**src/rtl/lcd_pkg.sv**
```systemverilog
// Shared types and field positions for the character-LCD output engine.
package lcd_pkg;

   typedef enum logic [2:0] {INIT, IDLE, SETUP, EN_HI, HOLD, WAIT} lcd_state_e;

   localparam int unsigned DATA_LSB = 0;
   localparam int unsigned DATA_W   = 8;
   localparam int unsigned RS_BIT   = 8;
   localparam int unsigned REQ_BIT  = 30;
   localparam int unsigned ON_BIT   = 31;

   localparam int unsigned BUSY_BIT = 0;
   localparam int unsigned ACK_BIT  = 1;
   localparam int unsigned INIT_BIT = 2;

   // A zero-length phase still occupies one cycle.
   function automatic int unsigned eff_len(int unsigned cyc);
      return (cyc == 0) ? 1 : cyc;
   endfunction

   // Clear display / return home need the long execution wait.
   function automatic logic is_long_cmd(logic rs, logic [DATA_W-1:0] data);
      return !rs && (data == 8'h01 || data == 8'h02 || data == 8'h03);
   endfunction

   function automatic int unsigned max2(int unsigned a, int unsigned b);
      return (a > b) ? a : b;
   endfunction

endpackage

```
**src/rtl/lcd_driver_if.sv**
```systemverilog
// Register-side link between the load/store unit and the LCD engine.
interface lcd_driver_if;
   logic [31:0] lcd_word;
   logic [31:0] lcd_status;

   modport master (output lcd_word, input lcd_status);
   modport slave  (input lcd_word, output lcd_status);
endinterface

```
**src/rtl/lcd_timer.sv**
```systemverilog
// Loadable down-counter shared by every phase of the LCD bus cycle.
module lcd_timer #(
   parameter int unsigned           WIDTH     = 17,
   parameter logic [WIDTH-1:0]      RESET_VAL = '0
) (
   input  logic             i_clk,
   input  logic             i_reset,
   input  logic             i_load,
   input  logic [WIDTH-1:0] i_value,
   output logic             o_done
);

   logic [WIDTH-1:0] cnt_q;

   always_ff @(posedge i_clk or negedge i_reset) begin
      if (!i_reset) begin
         cnt_q <= RESET_VAL;
      end else if (i_load) begin
         cnt_q <= i_value;
      end else if (cnt_q != '0) begin
         cnt_q <= cnt_q - 1'b1;
      end
   end

   assign o_done = (cnt_q == '0);

endmodule

```
**src/rtl/lcd_driver.sv**
```systemverilog
// HD44780-style write engine driven by the memory-mapped LCD command word.
// Define LCD_LONG_WAIT_EN to give clear/home commands the long execution wait.
module lcd_driver
   import lcd_pkg::*;
#(
   parameter int unsigned P_POWERUP_CYC   = 750000,
   parameter int unsigned P_SETUP_CYC     = 3,
   parameter int unsigned P_PULSE_CYC     = 12,
   parameter int unsigned P_HOLD_CYC      = 3,
   parameter int unsigned P_EXEC_CYC      = 2500,
   parameter int unsigned P_LONG_EXEC_CYC = 82000
) (
   input  logic              i_clk,
   input  logic              i_reset,
   lcd_driver_if.slave       bus,
   output logic [DATA_W-1:0] o_lcd_data,
   output logic              o_lcd_rs,
   output logic              o_lcd_rw,
   output logic              o_lcd_en,
   output logic              o_lcd_on
);

   localparam int unsigned MAX_CYC = max2(max2(max2(eff_len(P_POWERUP_CYC),
      eff_len(P_SETUP_CYC)), max2(eff_len(P_PULSE_CYC), eff_len(P_HOLD_CYC))),
      max2(eff_len(P_EXEC_CYC), eff_len(P_LONG_EXEC_CYC)));
   localparam int unsigned TW = ($clog2(MAX_CYC) < 1) ? 1 : $clog2(MAX_CYC);

   localparam logic [TW-1:0] POWERUP_LD = TW'(eff_len(P_POWERUP_CYC) - 1);
   localparam logic [TW-1:0] SETUP_LD   = TW'(eff_len(P_SETUP_CYC) - 1);
   localparam logic [TW-1:0] PULSE_LD   = TW'(eff_len(P_PULSE_CYC) - 1);
   localparam logic [TW-1:0] HOLD_LD    = TW'(eff_len(P_HOLD_CYC) - 1);
   localparam logic [TW-1:0] EXEC_LD    = TW'(eff_len(P_EXEC_CYC) - 1);
   localparam logic [TW-1:0] LONG_LD    = TW'(eff_len(P_LONG_EXEC_CYC) - 1);

   lcd_state_e        state_q, state_d;
   logic              ack_q, ack_d;
   logic              req_q, req_d;
   logic [DATA_W-1:0] data_q, data_d;
   logic              rs_q, rs_d;
   logic              en_q;
   logic              on_q;
   logic [2:0]        status_q;
   logic              tmr_load;
   logic [TW-1:0]     tmr_value;
   logic [TW-1:0]     exec_ld;
   logic              tmr_done;
   logic              unused_word_bits;

   assign unused_word_bits = ^bus.lcd_word[REQ_BIT-1:RS_BIT+1];

   // The INIT phase is timed from the counter's reset value.
   lcd_timer #(
      .WIDTH     (TW),
      .RESET_VAL (POWERUP_LD)
   ) u_timer (
      .i_clk   (i_clk),
      .i_reset (i_reset),
      .i_load  (tmr_load),
      .i_value (tmr_value),
      .o_done  (tmr_done)
   );

`ifdef LCD_LONG_WAIT_EN
   assign exec_ld = is_long_cmd(rs_q, data_q) ? LONG_LD : EXEC_LD;
`else
   assign exec_ld = EXEC_LD;
`endif

   always_comb begin
      state_d   = state_q;
      ack_d     = ack_q;
      req_d     = req_q;
      data_d    = data_q;
      rs_d      = rs_q;
      tmr_load  = 1'b0;
      tmr_value = '0;
      unique case (state_q)
         INIT: begin
            if (tmr_done) state_d = IDLE;
         end
         IDLE: begin
            if (bus.lcd_word[REQ_BIT] != ack_q) begin
               state_d   = SETUP;
               data_d    = bus.lcd_word[DATA_LSB +: DATA_W];
               rs_d      = bus.lcd_word[RS_BIT];
               req_d     = bus.lcd_word[REQ_BIT];
               tmr_load  = 1'b1;
               tmr_value = SETUP_LD;
            end
         end
         SETUP: begin
            if (tmr_done) begin
               state_d   = EN_HI;
               tmr_load  = 1'b1;
               tmr_value = PULSE_LD;
            end
         end
         EN_HI: begin
            if (tmr_done) begin
               state_d   = HOLD;
               tmr_load  = 1'b1;
               tmr_value = HOLD_LD;
            end
         end
         HOLD: begin
            if (tmr_done) begin
               state_d   = WAIT;
               tmr_load  = 1'b1;
               tmr_value = exec_ld;
            end
         end
         WAIT: begin
            if (tmr_done) begin
               state_d = IDLE;
               ack_d   = req_q;
            end
         end
         default: state_d = INIT;
      endcase
   end

   always_ff @(posedge i_clk or negedge i_reset) begin
      if (!i_reset) begin
         state_q  <= INIT;
         ack_q    <= 1'b0;
         req_q    <= 1'b0;
         data_q   <= '0;
         rs_q     <= 1'b0;
         en_q     <= 1'b0;
         on_q     <= 1'b0;
         status_q <= '0;
      end else begin
         state_q  <= state_d;
         ack_q    <= ack_d;
         req_q    <= req_d;
         data_q   <= data_d;
         rs_q     <= rs_d;
         en_q     <= (state_d == EN_HI);
         on_q     <= bus.lcd_word[ON_BIT];
         status_q[BUSY_BIT] <= (state_d != IDLE);
         status_q[ACK_BIT]  <= ack_d;
         status_q[INIT_BIT] <= (state_d != INIT);
      end
   end

   assign bus.lcd_status = {29'b0, status_q};
   assign o_lcd_data     = data_q;
   assign o_lcd_rs       = rs_q;
   assign o_lcd_rw       = 1'b0;
   assign o_lcd_en       = en_q;
   assign o_lcd_on       = on_q;

endmodule
```
**src/flat_wrapper.sv**
```systemverilog
// flat-port wrapper written by rule: the top's interface ports become plain ports
module lcd_driver_flat import lcd_pkg::*;
#(
   parameter int unsigned P_POWERUP_CYC   = 750000,
   parameter int unsigned P_SETUP_CYC     = 3,
   parameter int unsigned P_PULSE_CYC     = 12,
   parameter int unsigned P_HOLD_CYC      = 3,
   parameter int unsigned P_EXEC_CYC      = 2500,
   parameter int unsigned P_LONG_EXEC_CYC = 82000
)
  (i_clk, i_reset, o_lcd_data, o_lcd_rs, o_lcd_rw, o_lcd_en, o_lcd_on, bus_lcd_word, bus_lcd_status);
  lcd_driver_if bus_i ();
  input  logic i_clk;
  input  logic i_reset;
  output logic [DATA_W-1:0] o_lcd_data;
  output logic o_lcd_rs;
  output logic o_lcd_rw;
  output logic o_lcd_en;
  output logic o_lcd_on;
  input wire logic [$bits(bus_i.lcd_word)-1:0] bus_lcd_word;
  output wire logic [$bits(bus_i.lcd_status)-1:0] bus_lcd_status;
  assign bus_i.lcd_word = bus_lcd_word;
  assign bus_lcd_status = bus_i.lcd_status;
  lcd_driver #(.P_POWERUP_CYC(P_POWERUP_CYC), .P_SETUP_CYC(P_SETUP_CYC), .P_PULSE_CYC(P_PULSE_CYC), .P_HOLD_CYC(P_HOLD_CYC), .P_EXEC_CYC(P_EXEC_CYC), .P_LONG_EXEC_CYC(P_LONG_EXEC_CYC)) u_core (.i_clk(i_clk), .i_reset(i_reset), .bus(bus_i), .o_lcd_data(o_lcd_data), .o_lcd_rs(o_lcd_rs), .o_lcd_rw(o_lcd_rw), .o_lcd_en(o_lcd_en), .o_lcd_on(o_lcd_on));
endmodule
```
**config.mk**
```make
export PLATFORM = asap7
export DESIGN_NAME = lcd_driver_flat
export DESIGN_NICKNAME = d
export VERILOG_FILES = /design/src/rtl/lcd_pkg.sv /design/src/rtl/lcd_driver_if.sv /design/src/rtl/lcd_timer.sv /design/src/rtl/lcd_driver.sv /design/src/flat_wrapper.sv
export SDC_FILE = /design/constraint.sdc
export NUM_CORES = 1
export LEC_CHECK = 0
export BUFFER_PORTS_ARGS = -buffer_cell BUFx2_ASAP7_75t_R
export CORE_MARGIN = 3
export CORE_UTILIZATION = 56
export CORNER = TC
export DETAILED_ROUTE_END_ITERATION = 10
export PLACE_DENSITY = 0.9
export SKIP_LAST_GASP = 1
export SYNTH_ARGS = -nofsm -noshare
export SYNTH_HDL_FRONTEND = slang
export SYNTH_SLANG_ARGS = --single-unit
```
**constraint.sdc**
```tcl
# times in ps, capacitances in fF
create_clock -name i_clk -period 405 [get_ports i_clk]
set_input_delay 20.25 -clock i_clk [delete_from_list [all_inputs] [get_ports i_clk]]
set_output_delay 20.25 -clock i_clk [all_outputs]
set_load 5 [all_outputs]
```
After elaboration in Yosys (flattened, before gate mapping). Cells that the tools add are included.

Output and inout bits: 44. Register bits: 39. Input bits: 34.

Mux-type cells: 18. Add/subtract/negate cells: 1. Reduce and logical (&&, ||, !) cells: 8. Equal/unequal tests: 8.

Operators by type and width (count): $pmux 20 s4 (1); $mux 20 (2); $logic_not 20->1 (1); $reduce_bool 20->1 (1); $sub 20x1->20 const B (1); $mux 3 (5); $pmux 3 s5 (1); $mux 12 (1); $eq 3x2->1 const B (3); $eq 3x3->1 const B (2); $mux 1 (4); $mux 2 (2); $mux 4 (1); $eq 3x1->1 const B (1); $logic_not 3->1 (1); $ne 3x1->1 const B (1); $reduce_bool 3->1 (1); $reduce_or 3->1 (1); $pmux 1 s2 (1); $reduce_and 2->1 (1); $reduce_bool 2->1 (1); $reduce_or 2->1 (1); $ne 1x1->1 (1).

Longest topological paths before layout. Gate-level depths: netlist of run 1.

Depth after elaboration: 4. Depth in mapped cells: 7.

By module. From an unflattened synthesis of run 1, not the netlist that was laid out.

Cells, all modules: 244. Area total of the unflattened synthesis: 35.269 µm².

Modules (own cells, without submodules): lcd_timer (area an instance 19.114 µm², times used 1, cells an instance 117, sequential area each 7.582 µm²); lcd_driver (area an instance 16.155 µm², times used 1, cells an instance 127, sequential area each 6.823 µm²).

Worst setup path after synthesis of run 1. No wires, ideal clock.

Path type: reg2reg. From: reg u_core.u_timer.cnt_q[0]. To: reg u_core.u_timer.cnt_q[18]. Cell stages (with the launch flop): 8. Arrival: 262.4 ps. Path slack: 123.8 ps. Cells stage by stage: DFFASRHQNx1 -> AND4x1 -> BUFx6f -> AND3x4 -> BUFx12f -> AND4x2 -> AND3x1 -> OA21x2.

Cells in the longest elaborated chain, start to end: 4.

RTL lines: start: declaration (line lcd_timer.sv:13) `logic [WIDTH-1:0] cnt_q;`; start signal: assignment (line lcd_timer.sv:19) `cnt_q <= i_value;`; start signal: assignment (line lcd_timer.sv:21) `cnt_q <= cnt_q - 1'b1;`; parallel branches: the longest is 4 deep, another holds $sub 20x1->20.

Parallel ways; which one is timed is not known. The select of a mux whose other input is x is not followed. A chain may end at the register's enable or synchronous reset.

Final worst setup path of run 1.
From: reg u_core.u_timer.cnt_q[0]. To: reg u_core.u_timer.cnt_q[15].

Same word-level chain as after synthesis.

==> metrics.cfg, run 1 <==
[outcome]
status=complete, no violations

[synthesis]
synth_area_leaders=DFFASRHQNx1 46%, BUFx2 7.9%, AND2x2 6.1%, AO21x1 4.4%, AND3x1 3.6%
ys_top_cells_by_count=38 x DFFASRHQNx1, 34 x BUFx2, 22 x AND2x2, 22 x INVx1, 16 x AO21x1
synthArstFlopShare=1.00
synthDistinctLibCells=30
syn_avg_cell_area_um2=0.141
synth_top_area_share=0.457
seq_area_frac_synth=0.457
ys_seq_elements=38
synth_top_cell_by_area=DFFASRHQNx1
netlist_instances=224
synth_most_common_cell=DFFASRHQNx1
synth.cell_area_um2=31.5
synth_ff_type=DFFASRHQNx1
synth_warnings=1

[timing]
rsz0062_at_grt=false
tightest_slew_ps=184
fmax_ghz=3.12
final.min_clock_period_ps=321
slew_violations=0
whs_ps=6.89
setup_tns_ps=0
final_hold_viol_count=0
slew-limit-headroom=0.425
clock_skew_ps=6.16
finalSetupViolCount=0
fin_crit_sh=0.791

[flow_run]
maxCapViolCount=0

[floorplanning]
dieArea_um2=182
die_x_um=13.5
boundaryPins=78
core_um2=52.3
initial_utilization=0.602
row_count=26
die_height_um=13.5

[pwr]
pwr-share-seq=0.414
p_int_uw=207
vdd_drop_max_mv=1.88
swShare=0.376
powerDensity_nw_per_um2=9050
p_sw_uw=125
leakagePower_uw=0.0256
pwr-share-clk=0.211
comb_power_share=0.375

[finish]
n_fill_cell=281
area_growth_syn_to_layout_pct=16.5
utilization=0.702
drive_gt1_frac=0.352
fin_nets=334
n_antenna_cell=0

[critical_path]
critPathKind=reg2reg
r2r-start=u_core.u_timer.cnt_q[0]
r2r_end=u_core.u_timer.cnt_q[15]
rr_worst_depth=5
arrival_ps=356
rrSetupSlack_ps=84
crit_fanout=12
cp-end-kind=flip-flop
crit_required_ps=441
critPathLaunchType=flip-flop
crit_start=u_core.u_timer.cnt_q[0]
crit_path_end=u_core.u_timer.cnt_q[15]

[global_route]
grt_pass1_wl_um=990
grt_max_degree=39
grt-ovfl-total=0
grt_pass1_vias=1990
grt.total_usage=0.0433

[clocking]
clk_pin_slew_worst_paths_ps=39
numClockSinks=38
root_buffer=BUFx2
post_cts_resized=0
cts_made_buffers=5
cts_buffer_depth=2
cts_max_level=2
cts_tree=done
clkLatencyLatePin_ps=54

[min_path]
hold_path.class=in2async

[routing]
num_vias=2136
drc_errors=0
wirelength_um=651
drt_iter0_drc=92
ant_nets=0
dr.pass1.iters=4
post_drt_wl_per_cell_um=1.84
vias_per_cell=6.05

[placement]
portBuffers=26
dpl.hpwl_um=504
gp_congestion=0.508

==> how the worst min path moves through the flow <==
stage,start,endpoint
after global routing,bus_lcd_word[0],u_core.o_lcd_data[0]
after global placement,bus_lcd_word[31],u_core.o_lcd_on
after floorplan,i_reset,u_core.u_timer.cnt_q[0]
after detailed placement,bus_lcd_word[31],u_core.o_lcd_on
final,i_reset,u_core.o_lcd_data[5]
after CTS,bus_lcd_word[31],u_core.o_lcd_on
==> kinds of logic (layout without fill, tap and decap cells) <==
| group | count (synthesis) | in the layout | share of synthesized area |
|---|---|---|---|
| compound gates | 35 | 35 | 0.112 |
| xor+xnor | 13 | 13 | 0.0662 |
| fa+ha+maj | 1 | 1 | 0.00416 |
| buf+inv | 59 | 70 | 0.125 |
| flops | 38 | 38 | 0.457 |
| other cells | 2 | 68 | 0.00278 |
| simple gates | 76 | 76 | 0.233 |
==> power by group through the flow <==
| stage | logic [uW] | registers (uW) | clock network [uW] |
|---|---|---|---|
| global route | 131 | 139 | 73.7 |
| global placement | 120 | 140 | 0 |
| floorplan | 111 | 136 | 0 |
| CTS | 124 | 137 | 70.1 |
| finish | 125 | 137 | 70.0 |
| detailed placement | 122 | 141 | 0 |
==> cell usage in the layout (no fill, tap or decap), drive strengths merged, types with 5 or more instances in the layout <==
| master | netlist | layout |
|---|---|---|
| BUF | 37 | 47 |
| DFFASRHQN | 38 | 38 |
| TIEHI | 1 | 38 |
| TIELO | 1 | 30 |
| INV | 22 | 23 |
| AND2 | 22 | 22 |
| AO21 | 16 | 16 |
| AND3 | 15 | 15 |
| AND4 | 11 | 11 |
| OR3 | 10 | 10 |
| NAND2 | 10 | 10 |
| OA21 | 9 | 9 |
| XNOR2 | 7 | 7 |
| XOR2 | 6 | 6 |
| AOI21 | 5 | 5 |
==> critical path: stages, from the launching register on <==
cell         delay, ps
DFFASRHQNx1         83
AND4x1              47
AND3x4              47
NAND2x1             38
OA21x2              51
AND3x1              33
==> metrics by stage <==
| stage | worst slack (ps) | instance area (um^2) | std cells | power, uW |
|---|---|---|---|---|
| after floorplan | 124 | 34.4 | 290 | 247 |
| after global placement | 94.8 | 34.9 | 332 | 260 |
| after detailed placement | 93.8 | 34.9 | 332 | 262 |
| after CTS | 86.9 | 36.7 | 353 | 332 |
| after global routing | 70.8 | 36.7 | 353 | 344 |
| final | 84.5 | 36.7 | 353 | 332 |
==> sequential cells by signal, summed over array words and instances, names as in the netlist <==
| name | count |
|---|---|
| u_core.o_lcd_en | 1 |
| u_core.o_lcd_rs | 1 |
| u_core.req_q | 1 |
| u_core.state_q | 3 |
| u_core.status_q | 3 |
| u_core.o_lcd_data | 8 |
| u_core.o_lcd_on | 1 |
| u_core.u_timer.cnt_q | 20 |
==> per-layer routing <==
layer	part of all wire	wire, um	vias up	track usage
M3	0.50	323	169	0.0893
M5	0.10	67	0	0.0251
M7	0	0	-	0
M1	-	-	787	-
M4	0.12	75	49	0.0212
M6	0	0	0	0
M2	0.28	185	1131	0.0761
==> what timing repair did <==
item,in CTS,in global routing
endpoints found under the hold margin,33,0
hold buffers,13,0
setup buffers,0,0
==> cell type report <==
class | count | area, um^2 | share of cell area
flip-flops and latches | 38 | 14.4 | 0.393
multi-input cells | 125 | 13.1 | 0.356
tie cells | 68 | 2.97 | 0.0810
repair buffers | 40 | 2.93 | 0.0799
well taps | 52 | 1.52 | 0.0413
inverters | 22 | 0.962 | 0.0262
clock buffers | 7 | 0.744 | 0.0203
clock inverters | 1 | 0.0875 | 0.00238
Power figures use the tool's default switching activity.
==> inputs of run 2 (changes only) <==
CORE_UTILIZATION = 52   (was 56)
PLACE_DENSITY = 0.84   (was 0.9)
clock period = 311 ps   (was 405 ps; I/O delays follow)
==> metrics.cfg, run 2 (synthesis results as in run 1) <==
[timing]
slew_violations=0
final.min_clock_period_ps=288
tightest_slew_ps=186
setup_tns_ps=0
clock_skew_ps=6.15
finalSetupViolCount=0
slew-limit-headroom=0.418
final_hold_viol_count=0
fin_crit_sh=0.925
fmax_ghz=3.48
rsz0062_at_grt=false

[clocking]
numClockSinks=38
cts_made_buffers=5
cts_buffer_depth=2
clkLatencyLatePin_ps=55
cts_tree=done
clk_pin_slew_worst_paths_ps=40
cts_max_level=2
cts_setup_buffers=0
post_cts_resized=0
root_buffer=BUFx2

[finish]
largest_reg_flops=20
area_growth_syn_to_layout_pct=17.6
fin_nets=340
drive_gt1_frac=0.365
layout.cells.most_common=BUFx2
layout.cells.non_filler=361
most-common-layout-cells=44 x BUFx2, 38 x DFFASRHQNx1, 38 x TIEHIx1
utilization=0.658
n_fill_cell=294
n_antenna_cell=0
largest-register=u_core.u_timer.cnt_q

[critical_path]
cp-end-kind=flip-flop
crit_start=u_core.u_timer.cnt_q[4]
r2r-start=u_core.u_timer.cnt_q[4]
critPathKind=reg2reg
slowest_delay_ps=75
arrival_ps=324
cp_cell_sequence=AND2x2 > AND3x4 > NAND2x1 > OA21x2 > AND3x1
slowest_stage=DFFASRHQNx1
crit_required_ps=348
critPathTopFamily=simple AND/OR/NAND/NOR gates
crit_buf_inv=0
crit_fanout=12
critPathLaunchType=flip-flop

[placement]
gp_congestion=0.522
portBuffers=26
dp.cells=340
dpl.hpwl_um=511

[floorplanning]
boundaryPins=78
initial_utilization=0.560
die_height_um=13.8
row_count=27
dieArea_um2=190
die_x_um=13.8
core_um2=56.3

[routing]
num_vias=2112
drt_iter0_drc=39
post_drt_wl_per_cell_um=1.82
wl_m4_um=76
routed-wl-m3_um=315
wirelength_um=656
drc_errors=0
dr.pass1.iters=4
ant_nets=0
vias_per_cell=5.85
wl_m2_um=213

[pwr]
vdd_drop_max_mv=2.83
leakagePower_uw=0.0265
p_total_uw=417
powerDensity_nw_per_um2=11200

[global_route]
grt.total_usage=0.0417
grt_pass1_wl_mm=1.02
grt_pass1_vias=1985
grt_max_degree=39
grt-ovfl-total=0

[min_path]
min-delay-start=bus_lcd_word[7]
hold_path.class=in2reg

[outcome]
status=complete, no violations

[flow_run]
maxCapViolCount=0

[run 2: cell types whose count changed in the layout (fill, tap and decap cells not counted)]
cell | before | now
BUFx10 | 1 | 0
BUFx3 | 1 | 7
BUFx8 | 1 | 0
INVx3 | 0 | 2
INVx4 | 1 | 0
INVx5 | 0 | 1
[run 2: area by class of cell]
| class | count | area [um^2] | share of cell area |
|---|---|---|---|
| Timing Repair Buffer | 46 | 3.46 | 0.0932 |
| Tie cell | 68 | 2.97 | 0.0803 |
| Clock inverter | 3 | 0.248 | 0.00669 |
| Sequential cell | 38 | 14.4 | 0.389 |
| Tap cell | 54 | 1.57 | 0.0425 |
| Clock buffer | 5 | 0.365 | 0.00983 |
| Multi-Input combinational cell | 125 | 13.1 | 0.353 |
| Inverter | 22 | 0.962 | 0.0260 |
[run 2: per-layer routing]
metal / GRT usage / vias to the layer above / share of wire
M1: - / 799 / -
M2: 0.0792 / 1120 / 0.32
M3: 0.0796 / 144 / 0.48
M4: 0.0238 / 49 / 0.12
M5: 0.0221 / 0 / 0.076
M6: 0 / 0 / 0
M7: 0 / - / 0
[run 2: worst paths after layout]
| kind | depth (start not counted) | slack [ps] | end |
|---|---|---|---|
| setup / recovery | 5 | 23 | u_core.u_timer.cnt_q[15] |
| hold / removal | 4 | 5 | u_core.o_lcd_data[7] |
| max in group asynchronous | 2 | 219 | u_core.u_timer.cnt_q[8] |
| hold reg to reg | 2 | 66 | u_core.u_timer.cnt_q[19] |
| setup reg to reg | 5 | 23 | u_core.u_timer.cnt_q[15] |
| min in group asynchronous | 2 | 5 | u_core.state_q[2] |
[run 2: power by group]
part	leakage (uW)	total (uW)	internal (uW)	switching (uW)
clock	0.000622	73.1	21.2	52.0
combinational	0.0196	167	77.1	89.5
sequential	0.00624	177	153	24.4
[run 2: repair_timing]
| action | CTS | global route |
|---|---|---|
| endpoints found under the setup margin | 0 | 0 |
| hold buffers | 13 | 0 |
| hold endpoints to repair | 35 | 0 |
[run 2: worst register-to-register path, stage by stage (launching register included)]
cell and delay [ps]:
DFFASRHQNx1 75, AND2x2 39, AND3x4 40, NAND2x1 33
OA21x2 48, AND3x1 34
[run 2: metrics by stage]
stage          setup WS (ps)  instance area [um^2]  hold slack, ps
3_5_place_dp            29.9                  35.5            21.4
6_report                23.3                  37.1            4.77
3_3_place_gp            33.2                  35.5            21.2
5_1_grt                 11.9                  37.1            1.29
2_1_floorplan           29.8                  34.4           -11.1
4_1_cts                 23.3                  37.1            3.51
